[src/rtl/fetch_pkg.sv]
// ============================================================================
// fetch_pkg: shared state encoding, widths and next-PC select codes. Rev 1.0
// ============================================================================
`default_nettype none

package fetch_pkg;

   localparam int          INSTR_W = 32;
   localparam logic [31:0] PC_INC  = 32'd4;

   localparam logic [1:0] ST_RESET_ENC = 2'd0;
   localparam logic [1:0] ST_FETCH_ENC = 2'd1;
   localparam logic [1:0] ST_ISSUE_ENC = 2'd2;
   localparam logic [1:0] ST_HALT_ENC  = 2'd3;

   typedef enum logic [1:0] {
      RESET_ST = ST_RESET_ENC,
      FETCH    = ST_FETCH_ENC,
      ISSUE    = ST_ISSUE_ENC,
      HALT     = ST_HALT_ENC
   } fetch_state_t;

   localparam logic [1:0] SEQ = 2'd0;
   localparam logic [1:0] BR  = 2'd1;
   localparam logic [1:0] JMP = 2'd2;

endpackage

`default_nettype wire

[src/rtl/next_pc_calc.sv]
// ============================================================================
// next_pc_calc: combinational next-PC selection (sequential/branch/jump). Rev 1.0
// ============================================================================
`default_nettype none

module next_pc_calc
   import fetch_pkg::*;
(
   input  logic [31:0] pc_out,
   input  logic        jump,
   input  logic [25:0] jump_target,
   input  logic        branch_taken,
   input  logic [15:0] branch_offset,
   output logic [31:0] next_pc
);

   logic [1:0]  sel;
   logic [31:0] seq_pc;
   logic [31:0] br_off;

   always_comb begin
      seq_pc = pc_out + PC_INC;
      br_off = {{14{branch_offset[15]}}, branch_offset, 2'b00};
      // jump has priority over a simultaneous taken branch
      if (jump)              sel = JMP;
      else if (branch_taken) sel = BR;
      else                   sel = SEQ;
      case (sel)
         JMP:     next_pc = {seq_pc[31:28], jump_target, 2'b00};
         BR:      next_pc = seq_pc + br_off;
         default: next_pc = seq_pc;
      endcase
   end

endmodule

`default_nettype wire

[src/rtl/fetch_sequencer.sv]
// ============================================================================
// fetch_sequencer: multi-cycle PC owner / imem fetch controller with watchdog. Rev 1.0
// ============================================================================
`default_nettype none

module fetch_sequencer
   import fetch_pkg::*;
#(
   parameter logic [31:0] RESET_PC = 32'h0000_0000,
   parameter int          TIMEOUT  = 16
) (
   input  logic               clk,
   input  logic               reset,
   output logic               imem_req,
   output logic [31:0]        imem_addr,
   input  logic               imem_ready,
   input  logic [31:0]        imem_rdata,
   output logic               instr_valid,
   output logic [INSTR_W-1:0] instr_out,
   output logic [31:0]        pc_out,
   input  logic               core_accept,
   input  logic               jump,
   input  logic [25:0]        jump_target,
   input  logic               branch_taken,
   input  logic [15:0]        branch_offset,
   output logic               timeout_err
);

   localparam int CNT_W = $clog2(TIMEOUT + 1);

   fetch_state_t       state_q, state_d;
   logic [31:0]        pc_q, pc_d;
   logic               imem_req_q, imem_req_d;
   logic               instr_valid_q, instr_valid_d;
   logic [INSTR_W-1:0] instr_out_q, instr_out_d;
   logic [31:0]        pc_out_q, pc_out_d;
   logic               timeout_err_q, timeout_err_d;
   logic [CNT_W-1:0]   wait_cnt_q, wait_cnt_d;
   logic [CNT_W-1:0]   wait_inc;
   logic [31:0]        next_pc;

   next_pc_calc u_next_pc (
      .pc_out        (pc_out_q),
      .jump          (jump),
      .jump_target   (jump_target),
      .branch_taken  (branch_taken),
      .branch_offset (branch_offset),
      .next_pc       (next_pc)
   );

   always_comb begin
      state_d       = state_q;
      pc_d          = pc_q;
      imem_req_d    = imem_req_q;
      instr_valid_d = instr_valid_q;
      instr_out_d   = instr_out_q;
      pc_out_d      = pc_out_q;
      timeout_err_d = timeout_err_q;
      wait_cnt_d    = wait_cnt_q;
      wait_inc      = wait_cnt_q + CNT_W'(1);
      case (state_q)
         RESET_ST: begin
            state_d    = FETCH;
            imem_req_d = 1'b1;
            wait_cnt_d = '0;
         end
         FETCH: begin
            if (imem_ready) begin
               instr_out_d   = imem_rdata;
               pc_out_d      = pc_q;
               instr_valid_d = 1'b1;
               imem_req_d    = 1'b0;
               wait_cnt_d    = '0;
               state_d       = ISSUE;
            end else if (wait_inc == CNT_W'(TIMEOUT)) begin
               wait_cnt_d    = wait_inc;
               timeout_err_d = 1'b1;
               imem_req_d    = 1'b0;
               state_d       = HALT;
            end else begin
               wait_cnt_d = wait_inc;
            end
         end
         ISSUE: begin
            // redirect inputs only matter in the handshake cycle
            if (core_accept) begin
               pc_d          = next_pc;
               instr_valid_d = 1'b0;
               wait_cnt_d    = '0;
               imem_req_d    = 1'b1;
               state_d       = FETCH;
            end
         end
         HALT: begin
            imem_req_d    = 1'b0;
            instr_valid_d = 1'b0;
            timeout_err_d = 1'b1;
         end
         default: state_d = RESET_ST;
      endcase
   end

   always_ff @(posedge clk) begin
      if (!reset) begin
         state_q       <= RESET_ST;
         pc_q          <= RESET_PC;
         imem_req_q    <= 1'b0;
         instr_valid_q <= 1'b0;
         instr_out_q   <= '0;
         pc_out_q      <= '0;
         timeout_err_q <= 1'b0;
         wait_cnt_q    <= '0;
      end else begin
         state_q       <= state_d;
         pc_q          <= pc_d;
         imem_req_q    <= imem_req_d;
         instr_valid_q <= instr_valid_d;
         instr_out_q   <= instr_out_d;
         pc_out_q      <= pc_out_d;
         timeout_err_q <= timeout_err_d;
         wait_cnt_q    <= wait_cnt_d;
      end
   end

   assign imem_req    = imem_req_q;
   assign imem_addr   = pc_q;
   assign instr_valid = instr_valid_q;
   assign instr_out   = instr_out_q;
   assign pc_out      = pc_out_q;
   assign timeout_err = timeout_err_q;

endmodule

`default_nettype wire

[config.mk]
export PLATFORM = ihp-sg13g2
export DESIGN_NAME = fetch_sequencer
export DESIGN_NICKNAME = d
export VERILOG_FILES = /design/src/rtl/fetch_pkg.sv /design/src/rtl/next_pc_calc.sv /design/src/rtl/fetch_sequencer.sv
export SDC_FILE = /design/constraint.sdc
export NUM_CORES = 1
export LEC_CHECK = 0
export BUFFER_PORTS_ARGS = -buffer_cell sg13g2_buf_4
export CAP_MARGIN = 20
export CELL_PAD_IN_SITES_DETAIL_PLACEMENT = 1
export CELL_PAD_IN_SITES_GLOBAL_PLACEMENT = 2
export CORE_ASPECT_RATIO = 1.25
export CORE_MARGIN = 18
export CORE_UTILIZATION = 33
export CTS_CLUSTER_DIAMETER = 80
export DETAILED_ROUTE_END_ITERATION = 10
export PLACE_DENSITY_LB_ADDON = 0.15
export SKIP_LAST_GASP = 1
export SYNTH_ARGS = -nofsm -noshare
export SYNTH_HDL_FRONTEND = slang
export SYNTH_HIERARCHICAL = 1
export SYNTH_SLANG_ARGS = --single-unit
[constraint.sdc]
create_clock -name clk -period 2.5 [get_ports clk]
set_clock_uncertainty 0.15 [all_clocks]
set_input_delay 0.5 -clock clk [delete_from_list [all_inputs] [get_ports clk]]
set_output_delay 0.5 -clock clk [all_outputs]
set_load 0.01 [all_outputs]
Word level (Yosys, flattened, before mapping) --
Index checks and enable logic that the tools add are counted.
Cells by class: $add $sub $neg 3, eq/ne operators 11, mux-type cells 20, reductions and logical operators 11
Operators with widths (number):
- 32-bit one-hot mux with 2 select lines | 1
- 32-bit by 3-bit adder with 32-bit output, second input constant | 1
- 32-bit adder | 1
- 5-bit one-hot mux with 3 select lines | 1
- 5-bit 2-to-1 mux | 2
- 3-bit AND reduction | 3
- 1-bit 2-to-1 mux | 8
- 2-bit 2-to-1 mux | 4
- 2-bit inequality test, second input constant | 4
- 2-bit AND reduction | 4
- 2-bit equality test, second input constant | 3
- 2-bit one-hot mux with 3 select lines | 1
- 3-bit nonzero test | 2
- 5-bit by 1-bit adder with 5-bit output, second input constant | 1
- 5-bit equality test, second input constant | 1
- 2-bit by 1-bit equality test with 1-bit output, second input constant | 2
- 1-bit one-hot mux with 4 select lines | 1
- 3-bit inequality test, second input constant | 1
- 1-bit one-hot mux with 3 select lines | 1
- 2-bit zero test | 1
- 1-bit one-hot mux with 2 select lines | 1
- 2-bit nonzero test | 1
Storage, ports and cells: register bits after elaboration 106, bits of input ports 80, output and inout port bits 99

Depth between registers and ports, before layout --
Gate-level depths: netlist (run 1).
word-level depth 5, gate-level depth with buffers 17

Cells and area by module --
The synthesis (run 1) kept the hierarchy.
By module, submodules not included:
- fetch_sequencer | instances 1, cells an instance 371, area each 8627.4 um^2, sequential area each 5192.8 um^2
- next_pc_calc | instances 1, cells an instance 583, area each 5854.5 um^2, sequential area each 0.0 um^2

Worst setup path after synthesis (run 1) --
Ideal clock, no wire load.
path type register -> register, start point reg pc_out_q[12], in the netlist pc_out[12], end point reg pc_q[30], in the netlist imem_addr[30], arrival time 2390 ps, path slack -157 ps, stages on the path, launching flop included 16, path buffers 2, clock period less this slack 2657 ps, cell sequence dfrbpq_1 > buf_8 > nand3_1 > or4_1 > buf_4 > nor4_2 > and2_2 > nand4_1 > xnor2_1 > nand4_1 > nor4_1 > mux2_1 > o21ai_1 > nor2b_1 > mux2_1 > and2_1
Between the ends: cells in the longest elaborated chain, start to end 3
RTL lines:
- from (decl) | line fetch_sequencer.sv:36 | logic [31:0] pc_out_q, pc_out_d;
- from (signal assigned) | line fetch_sequencer.sv:119 | pc_out_q <= pc_out_d;
- 32-bit by 3-bit adder with 32-bit output (*) | line next_pc_calc.sv:22 | seq_pc = pc_out + PC_INC;
- 32-bit adder | line next_pc_calc.sv:30 | BR: next_pc = seq_pc + br_off;
- 32-bit one-hot mux with 2 select lines (*) | line next_pc_calc.sv:28 | case (sel)
- via next_pc[30] | line fetch_sequencer.sv:40 | logic [31:0] next_pc;
- to (signal assigned) | line fetch_sequencer.sv:115 | pc_q <= pc_d;
- to (decl) | line fetch_sequencer.sv:32 | logic [31:0] pc_q, pc_d;
The timed path passes the listed nets; every way through them passes the cells marked *. A chain may end at the register's enable or synchronous reset.

Worst setup path after layout (run 1) --
start point reg pc_out_q[3], in the netlist pc_out[3], end point reg pc_q[9], in the netlist imem_addr[9]
Same word-level chain as after synthesis.

==> summary.md, run 1 <==
| Metric | Value |
|---|---|
| Area leader, netlist | `dfrbpq_1` |
| Final hold vios | `0` |
| Detail Route Antenna Nets | `0` |
| DIE AREA | `60400 sq um` |
| Drt via density | `5.49` |
| Worst slack, placed | `-0.507 ns` |
| Commonest non-fill, non-tap cell in the layout | `buf_1` |
| Initial antenna violation count | `0` |
| Largest fanout on the critical path | `7` |
| Worst Path Buf+Inv | `20` |
| DR iter-0 viols | `398` |
| Post-synthesis mux area share | `14.0%` |
| Clk slew on worst S/H paths | `0.03 ns` |
| PnR worst setup slack | `-0.249 ns` |
| Nets@finish | `1549` |
| # port buffers | `178` |
| Final period utilization | `110%` |
| Unrepaired setup endpoints after global routing | `true` |
| Num rows | `61` |
| Clock Root Buffer | `buf_8` |
| Ys flop type | `dfrbpq_1` |
| GRT Total Usage | `9.19%` |
| Syn_area_per_cell | `15.2 sq um` |
| Initial Util | `33.6%` |
| Critical Setup Path Class | `register to register` |
| LEAKAGE | `1420 nW` |
| Share of post-route cells with drive strength above 1 | `21.5%` |
| CP Capture Type | `register` |
| DRT Pass-1 Iters | `4` |
| Max Cap Viol | `0` |
| Failing checks | `fanout limit, setup timing` |
| Metal4 wire length | `1.08 mm` |
| FILL cells | `3064` |
| Gr ovfl total | `0` |
| Outcome | `finished with violations` |
| Syn Std Cell Area | `14500 sq um` |
| Clock Sinks | `106` |
| Largest family of logic cells by synthesized area | `simple AND/OR/NAND/NOR gates` |
| Slowest-stage cell, CP | `and3_2` |
| Total power | `4.36 mW` |
| # diodes | `0` |
| CTS tree | `done` |
| Vias | `8093` |
| Ys Warns | `4` |
| Max Clock Freq | `364 MHz` |
| Vias in the first global route | `8832` |
| Die Y-Extent | `270 microns` |
| Worst-Margin Slew | `0.454 ns` |
| Setup slack, reg-to-reg | `-0.25 ns` |
| Top post-synthesis cells by area | `dfrbpq_1 36%, mux2_1 13%, and2_1 7.3%` |
| Htree depth | `4` |
| Drt drc | `0` |
| WP data arrival | `2.79 ns` |
| Final setup violation count | `19` |
| Crit path time final | `2.75 ns` |
| Metal2 wire length | `22.4 mm` |
| Well Taps | `0` |
| Family with the most delay on the worst path | `buffers and inverters` |
| Largest net degree at the start of global routing | `17` |
| Synth top area share | `35.9%` |
| # IOs | `179` |
| Max-fanout violation count | `1` |
| Compound-cell area share of the yosys netlist | `10.1%` |
| TritonCTS Buffers | `17` |
| Post-synthesis cell count | `954` |
| Core area | `43100 sq um` |
| Cell repeated most along the worst path | `buf_1` |
| DR WL/cell | `28.7 microns` |
| Post-DP HPWL | `34.0 mm` |
| Final wirelength | `42.3 mm` |
| WL Metal3 | `18.8 mm` |
| XOR/XNOR Fraction of Synth Area | `5.41%` |
| Chip width | `223 microns` |
| CTS max path bufs | `2` |
| Final TNS setup | `-2.34 ns` |
| HP Class | `register to register` |
| Worst vdd ir | `5350 uV` |
| Final GP Congestion | `0.546` |
| Fin. max-slew vios | `0` |
| Startpoint type of the worst setup path | `register` |
| Max-Slew Margin vs Limit | `81.9%` |
| Register area share after synthesis | `35.9%` |
| Area delta synth->final | `40.9%` |
| Most frequent cells in the layout | `226 x buf_1, 186 x buf_4, 115 x and2_1, 106 x tiehi, 103 x mux2_1` |
| Synthesis-stage register bit count | `106` |
| Critical Path RT | `2.54 ns` |
| CP peak stage delay | `0.20 ns` |
| Synth unique cells | `41` |
| Pwr per Cell Area | `214 nW/um^2` |
| Area fraction in and, or, nand and nor cells after synthesis | `27.3%` |
| Clock latency on the worst-skew pair | `0.31 ns` |
| First-pass GRT wire length | `63.5 mm` |
[final cells by class]
cell class / instances / area (sq um) / area share (%)
Inverter: 40 / 218 / 1.07
Multi-Input combinational cell: 734 / 8420 / 41.2
Timing Repair Buffer: 464 / 5020 / 24.6
Clock inverter: 6 / 32.7 / 0.160
Tie cell: 106 / 769 / 3.77
Sequential cell: 106 / 5200 / 25.5
Clock buffer: 17 / 749 / 3.67
[metal layers]
layer / track usage [%] / vias to the layer above / share of wire, %
Metal5: 0 / - / 0.024
Metal3: 14.9 / 125 / 44
Metal1: - / 4311 / -
Metal4: 0.0510 / 6 / 2.6
Metal2: 22.6 / 3651 / 53
[synthesized netlist by cell type (26+ instances only)]
cell	number
a21oi_1	38
and2_1	116
buf_1	45
dfrbpq_1	106
inv_1	40
mux2_1	105
nand2_1	65
nand3_1	26
nor2_1	71
nor3_1	30
o21ai_1	66
xnor2_1	46
[power by group]
group	internal [mW]	switching [mW]
Combinational	0.243	0.221
Sequential	2.35	0.0202
Clock	0.966	0.562
Total	3.56	0.804
[kinds of logic (layout without fill, tap and decap cells)]
| family | Yosys count | in the layout |
|---|---|---|
| AO/OA/AOI/OAI | 145 | 145 |
| XOR/XNOR | 54 | 54 |
| other | 1 | 106 |
| flip-flops | 106 | 106 |
| multiplexers | 109 | 109 |
| AND/OR/NAND/NOR | 426 | 426 |
| buffers and inverters | 113 | 527 |
[timing repair]
item | in CTS | in global routing
setup buffers | 25 | 38
pin swaps | 44 | 46
gates resized for setup | 41 | 33
endpoints found under the setup margin | 23 | 23
hold buffers | 0 | 0
[flip-flops by register name, indices dropped and copies added (netlist names)]
name and cells:
imem_addr 32, imem_req 1, instr_out 32, instr_valid 1
pc_out 32, state_q 2, timeout_err 1, wait_cnt_q 5
[tightest hold or removal path, delay by kind of cell, from the launching register on]
kind	cells	cell delay (ns)
flops	1	0.18
compound gates	1	0.06
simple gates	1	0.04
[stage by stage]
stage	hold slack (ns)	cells	cell area [sq um]	util (%)
2_1_floorplan	0.151	1059	15300	-
3_3_place_gp	0.144	1394	18800	43.7
3_5_place_dp	0.153	1394	18800	43.7
4_1_cts	0.173	1440	20000	46.4
5_1_grt	0.186	1473	20400	47.4
6_report	0.168	1473	20400	47.4
[path summary, 6_finish.rpt]
| kind | to | depth (start not counted) | start |
|---|---|---|---|
| max | imem_addr[9]$_SDFFE_PN0P_ | 27 | pc_out[3]$_SDFFE_PN0P_ |
| min | instr_valid$_SDFFE_PN0P_ | 2 | instr_valid$_SDFFE_PN0P_ |
| max reg2reg | imem_addr[9]$_SDFFE_PN0P_ | 27 | pc_out[3]$_SDFFE_PN0P_ |
| min reg2reg | instr_valid$_SDFFE_PN0P_ | 2 | instr_valid$_SDFFE_PN0P_ |
(Power assumes the default switching activity.)
==> inputs of run 2 (changes only) <==
--- a/config.mk
+++ b/config.mk
@@ -12,6 +12,7 @@
 export CORE_ASPECT_RATIO = 1.25
 export CORE_MARGIN = 18
 export CORE_UTILIZATION = 33
+export CTS_BUF_LIST = sg13g2_buf_4
 export CTS_CLUSTER_DIAMETER = 80
 export DETAILED_ROUTE_END_ITERATION = 10
 export PLACE_DENSITY_LB_ADDON = 0.15
==> run 2 against run 1 <==
The run still ends with fanout limit, setup timing unresolved. Register-to-register slack is essentially flat. Core utilization shrank 1.5 points. Final cell count shrank 0.75%. Global-route usage is essentially flat. Worst hold slack gained 0.0020 ns. Wire length shrank 1.2%. First-iteration DRC count grew 1.8%. Die area is the same. Critical path type unchanged.
==> summary.md, run 2 (same netlist as run 1, synthesis figures left out) <==
| Metric | Value |
|---|---|
| Clk slew on worst S/H paths | `0.07 ns` |
| Max-fanout violation count | `1` |
| Hold_ws | `0.170 ns` |
| # diodes | `0` |
| Area delta synth->final | `36.6%` |
| Post-DP HPWL | `34.0 mm` |
| Final setup violation count | `21` |
| Unrepaired setup endpoints after global routing | `true` |
| Failing checks | `fanout limit, setup timing` |
| Total power | `3.51 mW` |
| Pwr per Cell Area | `177 nW/um^2` |
| Final wirelength | `41.7 mm` |
| # IOs | `179` |
| LEAKAGE | `1440 nW` |
| Initial Util | `33.6%` |
| Final GP Congestion | `0.546` |
| DRT Pass-1 Iters | `4` |
| Max Cap Viol | `0` |
| Setup slack, reg-to-reg | `-0.25 ns` |
| Layout Cells excl Fill | `1462` |
| Fin. max-slew vios | `0` |
| Crit path time final | `2.75 ns` |
| CP cell instances | `nand3_1 > buf_4 > buf_1 > or4_1 > buf_2 > buf_8 > mux2_2 > a21oi_2 > a221oi_1 > buf_2 > nor2b_2 > or4_1 > buf_2 > a21oi_2 > a22oi_1 > nand2b_1 > a221oi_1 > mux2_2 > and2_1` |
| Clock Root Buffer | `buf_4` |
| Max Clock Freq | `364 MHz` |
| Largest net degree at the start of global routing | `17` |
| GRT Total Usage | `9.15%` |
| First-pass GRT wire length | `63.2 mm` |
| Nets@finish | `1538` |
| DR WL/cell | `28.6 microns` |
| # port buffers | `178` |
| Critical Path RT | `2.56 ns` |
| Num rows | `61` |
| Htree depth | `4` |
| Drt via density | `5.51` |
| Core area | `43100 sq um` |
| PnR worst setup slack | `-0.249 ns` |
| Most frequent cells in the layout | `218 x buf_1, 203 x buf_4, 116 x and2_1, 106 x tiehi, 103 x mux2_1` |
| Vias | `8049` |
| HP Class | `register to register` |
| CTS tree | `done` |
| Initial antenna violation count | `0` |
| Share of post-route cells with drive strength above 1 | `21.8%` |
| DR iter-0 viols | `405` |
| CTS max path bufs | `2` |
| Startpoint type of the worst setup path | `register` |
| Final hold vios | `0` |
| Outcome | `finished with violations` |
| Slowest-stage cell, CP | `or4_1` |
| WP data arrival | `2.81 ns` |
| CP Capture Type | `register` |
| Chip width | `223 microns` |
| Worst-Margin Slew | `0.444 ns` |
| Max-Slew Margin vs Limit | `82.3%` |
| Final period utilization | `110%` |
| Well Taps | `0` |
| Drt drc | `0` |
| DIE AREA | `60400 sq um` |
| Detail Route Antenna Nets | `0` |
| Finished Core Util | `45.9%` |
| Placed Instances | `1394` |
| FILL cells | `3091` |
| Worst vdd ir | `2960 uV` |
| Cell repeated most along the worst path | `buf_2` |
| Gr ovfl total | `0` |
| TritonCTS Buffers | `17` |
| Clock Sinks | `106` |
| Critical Setup Path Class | `register to register` |
| Clock latency on the worst-skew pair | `0.32 ns` |
| Die Y-Extent | `270 microns` |
| CP peak stage delay | `0.27 ns` |
| Largest fanout on the critical path | `4` |
| Hold Buf Count CTS | `0` |
| Worst slack, placed | `-0.507 ns` |
| Vias in the first global route | `8773` |
| Commonest non-fill, non-tap cell in the layout | `buf_1` |
[run 2: cell count changes in the layout (fill, tap and decap cells not counted), sizes merged]
cell	change
buf	-11
[run 2: final cells by class]
class | count | area, sq um | area share, %
multi-input combinational | 734 | 8470 | 42.8
tie | 106 | 769 | 3.89
clock buffer | 17 | 247 | 1.25
sequential | 106 | 5200 | 26.3
inverter | 40 | 218 | 1.10
clock inverter | 6 | 32.7 | 0.165
timing repair buffer | 453 | 4840 | 24.5
[run 2: repair_timing]
action,in CTS,in global routing
resized for setup,37,32
pin swaps,37,37
setup buffers,25,24
endpoints found under the setup margin,23,24
[run 2: through the flow]
step                cell area (sq um)  setup TNS, ns
floorplan                       15300         -0.461
global placement                18800          -6.80
detailed placement              18800          -8.92
CTS                             19400          -1.77
global route                    19800          -6.89
finish                          19800          -3.35
[run 2: critical path: cells and delay by family, from the launching register on]
family | cells | cell delay (ns)
compound gates | 5 | 0.61
buf+inv | 6 | 0.57
flops | 1 | 0.20
mux | 2 | 0.30
simple gates | 6 | 0.80
[run 2: path summary, 6_finish.rpt]
path                                                    to  depth (start not counted)                startpoint
worst max-delay path            imem_addr[22]$_SDFFE_PN0P_                         19    pc_out[3]$_SDFFE_PN0P_
worst min-delay path              instr_valid$_SDFFE_PN0P_                          2  instr_valid$_SDFFE_PN0P_
worst max register to register  imem_addr[22]$_SDFFE_PN0P_                         19    pc_out[3]$_SDFFE_PN0P_
worst min register to register    instr_valid$_SDFFE_PN0P_                          2  instr_valid$_SDFFE_PN0P_
[run 2: report_power, final]
group	total, mW	internal [mW]	switching, mW
sequential	2.35	2.33	0.0202
clock	0.695	0.258	0.436
combinational	0.467	0.244	0.222
[run 2: per-layer routing]
layer	GRT usage (%)	vias to the layer above	wire length [microns]	part of all wire, %
Metal2	22.6	3658	22300	53
Metal3	14.9	106	18700	45
Metal1	-	4285	-	-
Metal4	0.0146	0	712	1.7
Metal5	0	-	0	0
==> inputs of run 3 (changes only) <==
--- a/config.mk
+++ b/config.mk
@@ -12,10 +12,9 @@
 export CORE_ASPECT_RATIO = 1.25
 export CORE_MARGIN = 18
 export CORE_UTILIZATION = 33
-export CTS_BUF_LIST = sg13g2_buf_4
 export CTS_CLUSTER_DIAMETER = 80
 export DETAILED_ROUTE_END_ITERATION = 10
-export PLACE_DENSITY_LB_ADDON = 0.15
+export PLACE_DENSITY_LB_ADDON = 0.1
 export SKIP_LAST_GASP = 1
 export SYNTH_ARGS = -nofsm -noshare
 export SYNTH_HDL_FRONTEND = slang
==> run 3 against run 2 <==
The flow still finishes with violations (fanout limit, setup timing). Sequential share of layout area decreased by 0.86 points. Sequential power about the same. Global-route usage increased by 0.13 points. Via count increased by 1.5%. Flip-flop and latch count unchanged. Core utilization increased by 1.6 points. Wire length increased by 1.1%. First-iteration DRC count decreased by 9.9%. Worst setup slack improved by 0.032 ns. Critical path depth unchanged. Non-clock buffer count increased by 21. Count of clock-buffer cells in the layout unchanged. Critical path type unchanged.
==> summary.md, run 3 (same netlist as run 1, synthesis figures left out) <==
| Metric | Value |
|---|---|
| Outcome | `finished with violations` |
| Failing checks | `fanout limit, setup timing` |
| DR WL/cell | `28.5 microns` |
| Critical Path RT | `2.54 ns` |
| Fin. max-slew vios | `0` |
| Num rows | `61` |
| CTS max path bufs | `2` |
| Clock Sinks | `106` |
| Area delta synth->final | `41.2%` |
| Htree depth | `4` |
| Hold Buf Count CTS | `0` |
| Worst vdd ir | `5750 uV` |
| Placed Instances | `1407` |
| Total power | `4.36 mW` |
| Largest net degree at the start of global routing | `17` |
| End point of the critical path | `imem_addr[22]$_SDFFE_PN0P_` |
| Max Clock Freq | `368 MHz` |
| Unrepaired setup endpoints after global routing | `true` |
| CTS tree | `done` |
| Initial antenna violation count | `0` |
| Final TNS setup | `-3.02 ns` |
| Post-DP HPWL | `33.9 mm` |
| Drt drc | `0` |
| WP data arrival | `2.76 ns` |
| Max-Slew Margin vs Limit | `81.9%` |
| Detail Route Antenna Nets | `0` |
| Largest fanout on the critical path | `5` |
| TritonCTS Buffers | `17` |
| Worst r2r src | `pc_out[3]$_SDFFE_PN0P_` |
| Critical Setup Path Class | `register to register` |
| # diodes | `0` |
| Switching share of power | `18.3%` |
| Commonest non-fill, non-tap cell in the layout | `buf_1` |
| DRT Pass-1 Iters | `4` |
| Finished Core Util | `47.5%` |
| Final GP Congestion | `0.561` |
| Register share of total power | `54.3%` |
| Share of post-route cells with drive strength above 1 | `21.8%` |
| # port buffers | `178` |
| PnR worst setup slack | `-0.217 ns` |
| HP Class | `register to register` |
| LEAKAGE | `1400 nW` |
| Setup slack, reg-to-reg | `-0.22 ns` |
| Well Taps | `0` |
| Final period utilization | `109%` |
| DIE AREA | `60400 sq um` |
| Layout Cells excl Fill | `1483` |
| Logic pwr share | `10.8%` |
| Final setup violation count | `21` |
| Die Y-Extent | `270 microns` |
| Max Cap Viol | `0` |
| DR iter-0 viols | `365` |
| Critical path origin | `pc_out[3]$_SDFFE_PN0P_` |
| Pint | `3.56 mW` |
| First-pass GRT wire length | `63.8 mm` |
| Hold Path Stages | `2` |
| Pwr per Cell Area | `213 nW/um^2` |
| Most frequent cells in the layout | `243 x buf_1, 188 x buf_4, 114 x and2_1, 106 x tiehi, 105 x mux2_1` |
| Startpoint type of the worst setup path | `register` |
| Max-fanout violation count | `1` |
| Final wirelength | `42.2 mm` |
| FILL cells | `3095` |
| Clock power frac | `34.9%` |
| Placed cell areas | `19000 sq um` |
| Drt via density | `5.51` |
| Final hold vios | `0` |
| # IOs | `179` |
| Crit path time final | `2.72 ns` |
| Gr ovfl total | `0` |
| Vias in the first global route | `8698` |
| Initial Util | `33.6%` |
| Clock latency on the worst-skew pair | `0.31 ns` |
| Net Sw Power | `0.800 mW` |
| Vias | `8167` |
| Nets@finish | `1559` |
| CP Capture Type | `register` |
| Final instance area | `20500 sq um` |
| Worst-Margin Slew | `0.453 ns` |
| R2R depth | `19` |
| Clock Root Buffer | `buf_8` |
| FF-to-FF End | `imem_addr[22]$_SDFFE_PN0P_` |
| Core area | `43100 sq um` |
| Clk slew on worst S/H paths | `0.03 ns` |
| GRT Total Usage | `9.28%` |
| FF/Latch Area | `5200 sq um` |
| Chip width | `223 microns` |
| Multi-input logic area | `8500 sq um` |
==> run 3: cell count changes in the layout (fill, tap and decap cells not counted), moves of 2 or more <==
cell	change
a21oi_1	-3
buf_4	-15
buf_2	-5
buf_16	+16
nand2_1	-3
buf_1	+25
a21oi_2	+3
and2_2	+2
mux2_2	-2
nand2_2	+3
and2_1	-2
mux2_1	+2
==> run 3: area by class of cell <==
type                            instances  area share [%]
Clock inverter                          6           0.160
Multi-Input combinational cell        734            41.5
Sequential cell                       106            25.4
Tie cell                              106            3.76
Timing Repair Buffer                  474            24.4
Clock buffer                           17            3.66
Inverter                               40            1.06
==> run 3: stage by stage <==
step	worst slack, ns	hold WS [ns]
finish	-0.217	0.182
detailed placement	-0.445	0.173
global route	-0.442	0.206
CTS	-0.181	0.182
global placement	-0.384	0.144
floorplan	-0.0832	0.151
==> run 3: what timing repair did <==
action,in CTS,in global routing
resized for setup,35,31
pin swaps,42,56
endpoints found under the setup margin,21,23
setup buffers,47,26
==> run 3: power groups by stage <==
| stage | clock network [mW] | registers, mW | logic (mW) |
|---|---|---|---|
| 4_1_cts | 1.57 | 2.37 | 0.470 |
| 3_5_place_dp | 0 | 2.39 | 0.462 |
| 5_1_grt | 1.64 | 2.37 | 0.519 |
| 2_1_floorplan | 0 | 2.39 | 0.258 |
| 3_3_place_gp | 0 | 2.39 | 0.457 |
| 6_report | 1.52 | 2.37 | 0.471 |
==> run 3: layer usage <==
layer | vias to the layer above | GRT usage, % | wire length (microns)
Metal1 | 4324 | - | -
Metal2 | 3733 | 22.9 | 22500
Metal3 | 108 | 15.0 | 19000
Metal4 | 2 | 0.0874 | 659
Metal5 | - | 0 | 4
==> run 3: worst max-delay path: stages (launching register included) <==
cell and delay (ns):
dfrbpq_2 0.19, nand3_1 0.11, buf_4 0.12, or4_1 0.28, buf_1 0.11, mux2_1 0.17
a21oi_2 0.08, a221oi_1 0.13, buf_2 0.13, nor2b_2 0.04, or4_1 0.26, buf_1 0.10
a21oi_2 0.09, buf_2 0.10, a22oi_1 0.07, buf_1 0.08, nor4_1 0.10, a221oi_1 0.07
mux2_2 0.15, and2_1 0.07
==> run 3: how the worst min path moves through the flow <==
stage / to / slack [ns] / startpoint
floorplan: wait_cnt_q[3]$_SDFFE_PN0P_ / 0.15 / wait_cnt_q[3]$_SDFFE_PN0P_
global placement: instr_valid$_SDFFE_PN0P_ / 0.14 / instr_valid$_SDFFE_PN0P_
detailed placement: wait_cnt_q[3]$_SDFFE_PN0P_ / 0.17 / wait_cnt_q[3]$_SDFFE_PN0P_
CTS: wait_cnt_q[3]$_SDFFE_PN0P_ / 0.18 / wait_cnt_q[3]$_SDFFE_PN0P_
global route: state_q[0]$_SDFFE_PN0P_ / 0.21 / core_accept
finish: instr_valid$_SDFFE_PN0P_ / 0.18 / instr_valid$_SDFFE_PN0P_
